**config.mk**
```make
export PLATFORM = asap7
export DESIGN_NAME = conv3x3_mac_flat
export DESIGN_NICKNAME = d
export VERILOG_FILES = /design/src/rtl/conv_pkg.sv /design/src/rtl/conv_if.sv /design/src/rtl/mac3x3_tree.sv /design/src/rtl/conv3x3_mac.sv /design/src/flat_wrapper.sv
export SDC_FILE = /design/constraint.sdc
export NUM_CORES = 2
export LEC_CHECK = 0
export ABC_CLOCK_PERIOD_IN_PS = 1160
export BUFFER_PORTS_ARGS = -buffer_cell BUFx2_ASAP7_75t_R
export CAP_MARGIN = 20
export CORE_MARGIN = 1
export CORE_UTILIZATION = 50
export CORNER = WC
export DETAILED_ROUTE_END_ITERATION = 10
export PLACE_DENSITY = 0.68
export SETUP_SLACK_MARGIN = 50.0
export SLEW_MARGIN = 5
export SYNTH_ARGS = -nofsm -noshare
export SYNTH_HDL_FRONTEND = slang
export SYNTH_SLANG_ARGS = --single-unit
```
**constraint.sdc**
```tcl
# times in ps, capacitances in fF
create_clock -name clk -period 1160 [get_ports clk]
set_input_delay 232 -clock clk [delete_from_list [all_inputs] [get_ports clk]]
set_output_delay 232 -clock clk [all_outputs]
set_load 1 [all_outputs]
```
**src/rtl/conv_pkg.sv**
```systemverilog
// conv_pkg: shared types, widths and output conditioning for the 3x3 convolution MAC
package conv_pkg;
  localparam int MAC_LATENCY = 6;
  typedef logic signed [7:0] window_t [9];
  function automatic int acc_width(input int dw, input int ww, input int c);
    return dw + ww + 4 + $clog2(c);
  endfunction
  function automatic logic signed [63:0] relu_sat(input logic signed [63:0] v, input int ow, input bit relu);
    logic signed [63:0] hi, lo, r;
    hi = (64'sd1 <<< (ow - 1)) - 64'sd1;
    lo = -(64'sd1 <<< (ow - 1));
    r = (relu && v < 64'sd0) ? 64'sd0 : v;
    return r > hi ? hi : r < lo ? lo : r;
  endfunction
endpackage

```
**src/rtl/conv_if.sv**
```systemverilog
// conv_if: window stream, weight-write port and result stream of the 3x3 convolution MAC
interface conv_if #(
  parameter int DATA_WIDTH  = 8,
  parameter int W_WIDTH     = 8,
  parameter int CHANNEL_NUM = 3,
  parameter int OUT_WIDTH   = 8
);
  localparam int AW = $clog2(CHANNEL_NUM * 9 + 1);
  logic                          data_valid_i;
  logic signed [DATA_WIDTH-1:0]  data_i [9];
  logic                          sop_i, eop_i, sof_i, eof_i;
  logic                          w_we_i;
  logic [AW-1:0]                 w_addr_i;
  logic signed [W_WIDTH-1:0]     w_data_i;
  logic                          data_valid_o;
  logic signed [OUT_WIDTH-1:0]   data_o;
  logic                          sop_o, eop_o, sof_o, eof_o, busy_o, ch_err_o;
  modport master (
    output data_valid_i, data_i, sop_i, eop_i, sof_i, eof_i, w_we_i, w_addr_i, w_data_i,
    input  data_valid_o, data_o, sop_o, eop_o, sof_o, eof_o, busy_o, ch_err_o
  );
  modport slave (
    input  data_valid_i, data_i, sop_i, eop_i, sof_i, eof_i, w_we_i, w_addr_i, w_data_i,
    output data_valid_o, data_o, sop_o, eop_o, sof_o, eof_o, busy_o, ch_err_o
  );
endinterface

```
**src/rtl/mac3x3_tree.sv**
```systemverilog
// mac3x3_tree: 9 signed products and a two-level adder tree with valid/tag sideband
module mac3x3_tree #(
  parameter int DATA_WIDTH = 8,
  parameter int W_WIDTH    = 8,
  parameter int TAG_W      = 1
) (
  input  logic                                  clk,
  input  logic                                  reset,
  input  logic                                  valid,
  input  logic signed [DATA_WIDTH-1:0]          win [9],
  input  logic signed [W_WIDTH-1:0]             ker [9],
  input  logic [TAG_W-1:0]                      tag,
  output logic                                  sum_valid,
  output logic signed [DATA_WIDTH+W_WIDTH+3:0]  sum,
  output logic [TAG_W-1:0]                      sum_tag
);
  localparam int PW = DATA_WIDTH + W_WIDTH;
  logic signed [PW-1:0]   prod [9];
  logic signed [PW+1:0]   part [3];
  logic                   v1, v2;
  logic [TAG_W-1:0]       t1, t2;
  always_ff @(posedge clk) begin
    if (reset) begin
      v1 <= 1'b0;
      v2 <= 1'b0;
      sum_valid <= 1'b0;
    end else begin
      v1 <= valid;
      v2 <= v1;
      sum_valid <= v2;
    end
  end
  always_ff @(posedge clk) begin
    t1 <= tag;
    t2 <= t1;
    sum_tag <= t2;
    for (int i = 0; i < 9; i++) prod[i] <= PW'(win[i]) * PW'(ker[i]);
    for (int r = 0; r < 3; r++) part[r] <= (PW+2)'(prod[3*r]) + (PW+2)'(prod[3*r+1]) + (PW+2)'(prod[3*r+2]);
    sum <= (PW+4)'(part[0]) + (PW+4)'(part[1]) + (PW+4)'(part[2]);
  end
endmodule

```
**src/rtl/conv3x3_mac.sv**
```systemverilog
// conv3x3_mac: channel-interleaved 3x3 convolution with bias, shift, ReLU and saturation
module conv3x3_mac import conv_pkg::*; #(
  parameter int DATA_WIDTH  = 8,
  parameter int W_WIDTH     = 8,
  parameter int MATRIX_SIZE = 3,
  parameter int CHANNEL_NUM = 3,
  parameter int OUT_WIDTH   = 8,
  parameter int SHIFT       = 7,
  parameter int RELU        = 1
) (
  input logic   clk,
  input logic   reset,
  conv_if.slave bus
);
  localparam int SW    = DATA_WIDTH + W_WIDTH + 4;
  localparam int ACC_W = acc_width(DATA_WIDTH, W_WIDTH, CHANNEL_NUM);
  localparam int CW    = CHANNEL_NUM > 1 ? $clog2(CHANNEL_NUM) : 1;
  localparam int NW    = CHANNEL_NUM * 9;
  localparam int AW    = $clog2(NW + 1);
  if (MATRIX_SIZE != 3) begin : g_size_chk
    $error("conv3x3_mac supports MATRIX_SIZE = 3 only");
  end
  logic signed [W_WIDTH-1:0]    w_mem [NW+1];
  logic [CW-1:0]                chan_cnt, ch;
  logic                         first_in, last_in, busy, ch_err;
  logic                         s0_valid;
  logic signed [DATA_WIDTH-1:0] s0_win [9];
  logic signed [W_WIDTH-1:0]    s0_ker [9];
  logic [5:0]                   s0_tag, t_tag;
  logic                         t_valid;
  logic signed [SW-1:0]         t_sum;
  logic signed [ACC_W-1:0]      acc;
  logic                         s4_last, s4_sop, s4_sof, s4_eop, s4_eof;
  logic signed [63:0]           res;
  // sop/sof resynchronise the channel counter to 0
  assign first_in = bus.sop_i | bus.sof_i;
  assign ch = first_in ? '0 : chan_cnt;
  assign last_in = ch == CW'(CHANNEL_NUM - 1);
  assign bus.busy_o = busy;
  assign bus.ch_err_o = ch_err;
  always_ff @(posedge clk) begin
    if (reset) begin
      chan_cnt <= '0;
      busy <= 1'b0;
      ch_err <= 1'b0;
      s0_valid <= 1'b0;
    end else begin
      s0_valid <= bus.data_valid_i;
      if (bus.data_valid_i) chan_cnt <= last_in ? '0 : ch + CW'(1);
      if (bus.data_valid_i && first_in && (chan_cnt != '0 || (bus.sof_i && busy))) ch_err <= 1'b1;
      if (bus.data_valid_i && bus.sof_i) busy <= 1'b1;
      else if (bus.eof_o) busy <= 1'b0;
    end
  end
  // weight/bias store survives reset and is frozen while a frame is in flight
  always_ff @(posedge clk) begin
    if (bus.w_we_i && !busy && bus.w_addr_i <= AW'(NW)) w_mem[bus.w_addr_i] <= bus.w_data_i;
  end
  always_ff @(posedge clk) begin
    s0_win <= bus.data_i;
    s0_tag <= {ch == '0, last_in, bus.sop_i, bus.sof_i, bus.eop_i, bus.eof_i};
    for (int k = 0; k < 9; k++) s0_ker[k] <= w_mem[AW'(int'(ch) * 9 + k)];
  end
  mac3x3_tree #(.DATA_WIDTH(DATA_WIDTH), .W_WIDTH(W_WIDTH), .TAG_W(6)) u_tree (
    .clk(clk), .reset(reset), .valid(s0_valid), .win(s0_win), .ker(s0_ker), .tag(s0_tag),
    .sum_valid(t_valid), .sum(t_sum), .sum_tag(t_tag)
  );
  always_ff @(posedge clk) begin
    if (reset) s4_last <= 1'b0;
    else s4_last <= t_valid & t_tag[4];
  end
  always_ff @(posedge clk) begin
    if (t_valid) begin
      acc <= t_tag[5] ? ACC_W'(t_sum) : acc + ACC_W'(t_sum);
      if (t_tag[5]) {s4_sop, s4_sof} <= t_tag[3:2];
      {s4_eop, s4_eof} <= t_tag[1:0];
    end
  end
  always_comb res = relu_sat((64'(acc) + 64'(w_mem[NW])) >>> SHIFT, OUT_WIDTH, RELU != 0);
  always_ff @(posedge clk) begin
    if (reset) begin
      bus.data_valid_o <= 1'b0;
      bus.data_o <= '0;
      {bus.sop_o, bus.sof_o, bus.eop_o, bus.eof_o} <= '0;
    end else begin
      bus.data_valid_o <= s4_last;
      {bus.sop_o, bus.sof_o, bus.eop_o, bus.eof_o} <= {4{s4_last}} & {s4_sop, s4_sof, s4_eop, s4_eof};
      if (s4_last) bus.data_o <= res[OUT_WIDTH-1:0];
    end
  end
endmodule

```
**src/flat_wrapper.sv**
```systemverilog
// flat-port wrapper written by rule: the top's interface ports become plain ports
module conv3x3_mac_flat import conv_pkg::*;
#(
  parameter int DATA_WIDTH  = 8,
  parameter int W_WIDTH     = 8,
  parameter int MATRIX_SIZE = 3,
  parameter int CHANNEL_NUM = 3,
  parameter int OUT_WIDTH   = 8,
  parameter int SHIFT       = 7,
  parameter int RELU        = 1
)
  (clk, reset, bus_data_valid_i, bus_data_i, bus_sop_i, bus_eop_i, bus_sof_i, bus_eof_i, bus_w_we_i, bus_w_addr_i, bus_w_data_i, bus_data_valid_o, bus_data_o, bus_sop_o, bus_eop_o, bus_sof_o, bus_eof_o, bus_busy_o, bus_ch_err_o);
  conv_if #(.DATA_WIDTH(DATA_WIDTH), .W_WIDTH(W_WIDTH), .CHANNEL_NUM(CHANNEL_NUM), .OUT_WIDTH(OUT_WIDTH)) bus_i ();
  input logic clk;
  input logic reset;
  input wire logic [$bits(bus_i.data_valid_i)-1:0] bus_data_valid_i;
  input wire logic [$bits(bus_i.data_i)-1:0] bus_data_i;
  input wire logic [$bits(bus_i.sop_i)-1:0] bus_sop_i;
  input wire logic [$bits(bus_i.eop_i)-1:0] bus_eop_i;
  input wire logic [$bits(bus_i.sof_i)-1:0] bus_sof_i;
  input wire logic [$bits(bus_i.eof_i)-1:0] bus_eof_i;
  input wire logic [$bits(bus_i.w_we_i)-1:0] bus_w_we_i;
  input wire logic [$bits(bus_i.w_addr_i)-1:0] bus_w_addr_i;
  input wire logic [$bits(bus_i.w_data_i)-1:0] bus_w_data_i;
  output wire logic [$bits(bus_i.data_valid_o)-1:0] bus_data_valid_o;
  output wire logic [$bits(bus_i.data_o)-1:0] bus_data_o;
  output wire logic [$bits(bus_i.sop_o)-1:0] bus_sop_o;
  output wire logic [$bits(bus_i.eop_o)-1:0] bus_eop_o;
  output wire logic [$bits(bus_i.sof_o)-1:0] bus_sof_o;
  output wire logic [$bits(bus_i.eof_o)-1:0] bus_eof_o;
  output wire logic [$bits(bus_i.busy_o)-1:0] bus_busy_o;
  output wire logic [$bits(bus_i.ch_err_o)-1:0] bus_ch_err_o;
  assign bus_i.data_valid_i = bus_data_valid_i;
  assign bus_i.data_i = {>>{bus_data_i}};
  assign bus_i.sop_i = bus_sop_i;
  assign bus_i.eop_i = bus_eop_i;
  assign bus_i.sof_i = bus_sof_i;
  assign bus_i.eof_i = bus_eof_i;
  assign bus_i.w_we_i = bus_w_we_i;
  assign bus_i.w_addr_i = bus_w_addr_i;
  assign bus_i.w_data_i = bus_w_data_i;
  assign bus_data_valid_o = bus_i.data_valid_o;
  assign bus_data_o = bus_i.data_o;
  assign bus_sop_o = bus_i.sop_o;
  assign bus_eop_o = bus_i.eop_o;
  assign bus_sof_o = bus_i.sof_o;
  assign bus_eof_o = bus_i.eof_o;
  assign bus_busy_o = bus_i.busy_o;
  assign bus_ch_err_o = bus_i.ch_err_o;
  conv3x3_mac #(.DATA_WIDTH(DATA_WIDTH), .W_WIDTH(W_WIDTH), .MATRIX_SIZE(MATRIX_SIZE), .CHANNEL_NUM(CHANNEL_NUM), .OUT_WIDTH(OUT_WIDTH), .SHIFT(SHIFT), .RELU(RELU)) u_core (.clk(clk), .reset(reset), .bus(bus_i));
endmodule
```
# Word-level counts from Yosys, hierarchy flattened

Memory sizes are Yosys's and may differ from the RTL's. A register that Yosys moved wholly into a read port is not among the register bits.
Index checks and enable logic that the tools add are counted.
W data, S select, Z words.

Input port bits: 93
Memories kept: 3
Output and inout port bits: 15
Register bits: 164
Bits in writable memories: 422
Word-level logic and storage cells: 95

$add $sub $neg: 19
Bitwise logic cells: 3
Muxes and demuxes: 10
Multiply operators: 10
$lt $le $gt $ge: 4
Eq/ne operators: 1
Reduce and logical (&&, ||, !) cells: 12

Memory list:

| memory             | depth | width | read ports | clocked after memory_dff | wr ports | RTL line          | source |
|---|---|---|---|---|---|---|---|
| u_core.w_mem       | 28    | 8     | 10         | 9                        | 1        | conv3x3_mac.sv:23 | `logic signed [W_WIDTH-1:0] w_mem [NW+1];` |
| u_core.u_tree.prod | 9     | 16    | 9          | 0                        | 9        | mac3x3_tree.sv:18 | `logic signed [PW-1:0] prod [9];` |
| u_core.u_tree.part | 3     | 18    | 3          | 0                        | 3        | mac3x3_tree.sv:19 | `logic signed [PW+1:0] part [3];` |

Operator list:

| operator              | number |
|---|---|
| $mul A8 B8 Y16        | 9 |
| $gt A64 B8 Y1 const B | 1 |
| $lt A64 B8 Y1 const B | 1 |
| $mux W64              | 1 |
| $add A17 B16 Y18      | 3 |
| $add A16 B16 Y17      | 3 |
| $add A22 B8 Y23       | 1 |
| $add A22 B20 Y22      | 1 |
| $mux W22              | 1 |
| $add A19 B18 Y20      | 1 |
| $add A5 B4 Y5 const B | 4 |
| $add A18 B18 Y19      | 1 |
| $lt A16 B1 Y1 const B | 1 |
| $mux W8               | 2 |
| $add A5 B3 Y5 const B | 2 |
| $logic_and A1 B1 Y1   | 6 |
| $add A5 B2 Y5 const B | 1 |
| $add A5 B5 Y5 const B | 1 |
| $le A5 B5 Y1 const B  | 1 |
| $mul A2 B4 Y5 const B | 1 |
| $and A4 B4 Y4         | 1 |
| $mux W1               | 4 |
| $mux W2               | 2 |
| $reduce_bool A2 Y1    | 2 |
| 8 further kinds       | 8 |

# Longest topological paths before layout

An unclocked memory read counts as a cell.

Depth after elaboration: 7
Depth in mapped cells: 21
Mapped depth without buffers: 20

# Cells and area by module

From an unflattened synthesis, not the netlist that was laid out.

Cells, all modules: 5785
Area, all modules: 720.281 um^2

Modules (own cells, without submodules):

| module      | area an instance (um^2) | sequential area each (um^2) | cells an instance | instances |
|---|---|---|---|---|
| mac3x3_tree | 447.358                 | 69.692                      | 3690              | 1 |
| conv3x3_mac | 272.923                 | 121.889                     | 2095              | 1 |

# Worst setup path after synthesis

OpenSTA, ideal clock, no wires.

Kind: reg2reg
From: register u_core.s0_ker[48] in the netlist's numbering (read register of u_core.w_mem)
To: memory u_core.u_tree.prod[0][47] in the netlist's numbering
Arrival time: 1041.0 ps
Path buffers: 1
Library setup time: 9.2 ps
Slack: 109.8 ps
Clock period less this slack: 1050.2 ps
Required time: 1150.8 ps
Stages on the path, launching flop included: 21
Cell sequence: DFFHQNx1 > BUFx2 > OR3x1 > NOR2x1 > FAx1 > XNOR2x2 > XNOR2x2 > OR3x1 > INVx1 > FAx1 > INVx1 > FAx1 > MAJx2 > MAJx2 > MAJx2 > MAJx2 > MAJx2 > MAJx2 > MAJx2 > MAJx2 > OA21x2

RTL lines:

| item               | RTL line          | source |
|---|---|---|
| start: declaration | conv3x3_mac.sv:28 | `logic signed [W_WIDTH-1:0] s0_ker [9];` |
| end: declaration   | mac3x3_tree.sv:18 |  |

==> report_table.html <==
<table>
<tr><th>Metric</th><th>Value</th></tr>
<tr><th colspan="2">Drt</th></tr>
<tr><td>M2 Wirelength</td><td>5030 µm</td></tr>
<tr><td>Total vias in the final route</td><td>40,414</td></tr>
<tr><td>M3 layer wire length in the routed design</td><td>6490 µm</td></tr>
<tr><td>Number of iterations in the first detailed-routing pass</td><td>4</td></tr>
<tr><td>DR iter-0 viols</td><td>977</td></tr>
<tr><td>Average detailed-routed wire length per instance</td><td>2.26 µm</td></tr>
<tr><td>WL final</td><td>12,800 µm</td></tr>
<tr><td>Via-per-instance ratio</td><td>7.16</td></tr>
<tr><td>Residual DRC count</td><td>0</td></tr>
<tr><td>Detail Route M4 WL</td><td>926 µm</td></tr>
<tr><td>DRT antenna net count</td><td>0</td></tr>
<tr><th colspan="2">Setup path</th></tr>
<tr><td>Element type at the critical path end</td><td>register</td></tr>
<tr><td>Critical Path AT</td><td>1214 ps</td></tr>
<tr><td>Critical path class</td><td>register to register</td></tr>
<tr><td>Critical Path, Cell by Cell</td><td>NOR2x1 &gt; XOR2x2 &gt; XNOR2x2 &gt; OR2x2 &gt; INVx1 &gt; FAx1 &gt; INVx1 &gt; FAx1 &gt; INVx1 &gt; FAx1 &gt; MAJx2 &gt; MAJx2 &gt; MAJx2 &gt; MAJx2 &gt; MAJx2 &gt; MAJx2 &gt; MAJx2 &gt; MAJx2 &gt; OA21x2</td></tr>
<tr><td>Slowest stage cell, crit path</td><td>DFFHQNx1</td></tr>
<tr><td>Worst endpoint required time</td><td>1299 ps</td></tr>
<tr><td>Largest stage delay on the critical path</td><td>142 ps</td></tr>
<tr><td>Cell mode on critical path</td><td>MAJx2</td></tr>
<tr><td>Maximum fanout along the worst path</td><td>10</td></tr>
<tr><td>Sort of element at the start of the critical path</td><td>register</td></tr>
<tr><td>Critical Path Start</td><td>u_core.s0_win[66]$_DFF_P_</td></tr>
<tr><td>Reg-to-Reg Start</td><td>u_core.s0_win[66]$_DFF_P_</td></tr>
<tr><th colspan="2">STA</th></tr>
<tr><td>Final setup TNS</td><td>0 ps</td></tr>
<tr><td>Slew Viols, Final</td><td>0</td></tr>
<tr><td>Fin. Hold Viols</td><td>0</td></tr>
<tr><td>Tightest slew margin relative to the limit</td><td>0.147</td></tr>
<tr><td>Final critical-path required period</td><td>1075 ps</td></tr>
<tr><td>Slew at the pin closest to its max-slew limit</td><td>273 ps</td></tr>
<tr><td>RSZ-0062 raised after global routing</td><td>true</td></tr>
<tr><td>Final setup vio count</td><td>0</td></tr>
<tr><td>Worst Clk Skew</td><td>15.4 ps</td></tr>
<tr><td>Fraction of the cycle the final worst path needs</td><td>0.927</td></tr>
<tr><td>Peak Freq</td><td>930 MHz</td></tr>
<tr><th colspan="2">Layout</th></tr>
<tr><td>Most common cell after layout, fill and taps aside</td><td>INVx1</td></tr>
<tr><td>Signed area change from the synthesized netlist to the final layout</td><td>3.19%</td></tr>
<tr><td>Fraction of layout cells with a size suffix above 1</td><td>0.347</td></tr>
<tr><td>Area of the multi-input gates</td><td>432 µm²</td></tr>
<tr><td>Filler cell count in the final layout</td><td>6,887</td></tr>
<tr><td>Storage cell area</td><td>192 µm²</td></tr>
<tr><td>Diode insertion count for antenna repair</td><td>0</td></tr>
<tr><td>Top library cells by usage in the layout, fill and taps aside</td><td>INVx1 (928), DFFHQNx1 (625), NOR2x1 (601)</td></tr>
<tr><td>Post-layout nets</td><td>5,839</td></tr>
<tr><th colspan="2">Worst hold path</th></tr>
<tr><td>Startpoint of the tightest hold check path</td><td>u_core.s0_tag[5]$_DFF_P_</td></tr>
<tr><td>Class of the tightest hold or removal check</td><td>register to register</td></tr>
<tr><th colspan="2">CTS</th></tr>
<tr><td>Master cell of the clock root buffer</td><td>BUFx8</td></tr>
<tr><td>Clock Sink Count</td><td>657</td></tr>
<tr><td>CTS HTree Levels</td><td>2</td></tr>
<tr><td>Number of buffers created by CTS</td><td>41</td></tr>
<tr><td>Post-CTS clock slew at the launch and capture registers of the worst setup and hold paths</td><td>24 ps</td></tr>
<tr><td>TritonCTS clock tree</td><td>built</td></tr>
<tr><td>Clock latency at the later pin of the worst-skew pair</td><td>146 ps</td></tr>
<tr><td>Deepest clock path buffer count</td><td>3</td></tr>
<tr><th colspan="2">Global routing</th></tr>
<tr><td>Vias in the first global route</td><td>38,141</td></tr>
<tr><td>Remaining Overflow, GRT</td><td>0</td></tr>
<tr><td>Pin count of the biggest net entering global routing</td><td>34</td></tr>
<tr><td>First-pass GRT wire length</td><td>20,200 µm</td></tr>
<tr><td>Overall Global Routing Usage</td><td>0.101</td></tr>
<tr><th colspan="2">Floorplanning</th></tr>
<tr><td>Starting density of the core</td><td>0.506</td></tr>
<tr><td>Number of standard-cell rows in the floorplan</td><td>136</td></tr>
<tr><td>Number of top-level pins</td><td>108</td></tr>
<tr><td>Die Ht</td><td>39.1 µm</td></tr>
<tr><td>CORE AREA</td><td>1360 µm²</td></tr>
<tr><td>Horizontal die dimension</td><td>39.1 µm</td></tr>
<tr><td>Floorplan die area</td><td>1530 µm²</td></tr>
<tr><th colspan="2">Yosys</th></tr>
<tr><td>Cell area after synthesis</td><td>687 µm²</td></tr>
<tr><td>Number of storage elements in the synthesis netlist</td><td>657</td></tr>
<tr><td>Post-Syn Area per Cell</td><td>0.129 µm²</td></tr>
<tr><td>Sequential cell area fraction in the yosys report</td><td>0.279</td></tr>
<tr><td>Synthesized netlist cell count</td><td>5,338</td></tr>
<tr><td>Synthesis warning total</td><td>3</td></tr>
<tr><td>Cell taking the most area after synthesis</td><td>DFFHQNx1</td></tr>
<tr><td>Top-area cell type share of the netlist area</td><td>0.279</td></tr>
<tr><td>Commonest register cell after synthesis</td><td>DFFHQNx1</td></tr>
<tr><td>Share of flip-flops with an asynchronous set or reset</td><td>0</td></tr>
<tr><td>Number of different library cells in the post-synthesis netlist</td><td>43</td></tr>
<tr><td>Syn nets</td><td>5,907</td></tr>
<tr><td>Cell types occupying the most area after synthesis</td><td>DFFHQNx1 (28%), FAx1 (14%), XNOR2x2 (8.9%)</td></tr>
<tr><th colspan="2">Placement</th></tr>
<tr><td>Last weighted congestion value of the routability-driven placer</td><td>0.590</td></tr>
<tr><td>DPL Wire Length</td><td>10,100 µm</td></tr>
<tr><td>Buffers added on ports</td><td>106</td></tr>
<tr><th colspan="2">Run status</th></tr>
<tr><td>Outcome</td><td>finished, final reports clean</td></tr>
<tr><th colspan="2">Run</th></tr>
<tr><td>Total of max-cap violations</td><td>0</td></tr>
</table>
## worst paths after layout
kind | end | depth (start not counted) | slack [ps]
max | u_core.u_tree.prod[0][15]$_DFF_P_ | 19 | 85
min reg2reg | u_core.u_tree.t1[5]$_DFF_P_ | 1 | 53
max reg2reg | u_core.u_tree.prod[0][15]$_DFF_P_ | 19 | 85
min | u_core.u_tree.t1[5]$_DFF_P_ | 1 | 53
## logic make-up after synthesis
family | share of synthesized area
simple gates | 0.179
flops | 0.279
fa+ha+maj | 0.193
buf+inv | 0.0914
xor+xnor | 0.137
other cells | 0.0000637
compound gates | 0.121
## area by class of cell
type | count | area share
clock inverters | 19 | 0.00506
clock buffers | 56 | 0.0224
multi-input cells | 3449 | 0.610
repair buffers | 190 | 0.0199
well taps | 341 | 0.0140
flip-flops and latches | 657 | 0.271
inverters | 930 | 0.0575
tie cells | 1 | 0.0000617
## critical path: cells and delay by family, from the launching register on
kind / cells / cell delay, ps
compound gates: 1 / 27
fa+ha+maj: 11 / 598
buf+inv: 3 / 91
flops: 1 / 142
simple gates: 2 / 90
xor+xnor: 2 / 117
## synthesized netlist by cell type (40+ instances only)
master,instances
AO21x1,184
OR3x1,84
OR2x2,192
XNOR2x2,380
OA21x2,232
NAND2x1,247
DFFHQNx1,657
AND2x2,158
NOR2x1,601
XOR2x2,201
MAJx2,267
OAI21x1,53
INVx1,929
FAx1,476
OA211x2,48
AO221x1,40
BUFx2,296
AND3x1,63
AOI21x1,44
## metrics by stage
step	worst slack (ps)	cells	hold WS, ps	cell area [µm²]	utilization
2_1_floorplan	110	5338	62.6	687	-
3_3_place_gp	79.1	5555	62.8	688	0.506
3_5_place_dp	65.2	5555	63.1	688	0.506
4_1_cts	54.5	5630	49.6	707	0.521
5_1_grt	41.3	5643	50.3	709	0.522
6_report	85.0	5643	53.0	709	0.522
## layer usage
metal	share of wire	vias to the layer above	track usage
M1	-	15333	-
M2	0.39	23282	0.245
M3	0.51	1626	0.211
M4	0.073	171	0.0180
M5	0.025	2	0.0185
M6	0.00023	0	0
M7	0	-	0
## sequential cells by signal (all words and copies together) (netlist names), 2 cells and up
name / flops
u_core.acc: 22
u_core.bus.data_o: 7
u_core.chan_cnt: 2
u_core.s0_ker: 72
u_core.s0_tag: 6
u_core.s0_win: 72
u_core.u_tree.part: 54
u_core.u_tree.prod: 144
u_core.u_tree.sum: 20
u_core.u_tree.sum_tag: 6
u_core.u_tree.t1: 6
u_core.u_tree.t2: 6
u_core.w_mem: 224
## what timing repair did
| action | in CTS | in global routing |
|---|---|---|
| setup buffers | 0 | 13 |
| endpoints found under the hold margin | 0 | 0 |
| hold buffers | 0 | 0 |
| endpoints found under the setup margin | 0 | 15 |
| gates resized for setup | 0 | 28 |
Power is left out: the tool's default activity adds up to more than one toggle a clock period on the data nets, which glitch-free logic cannot reach.
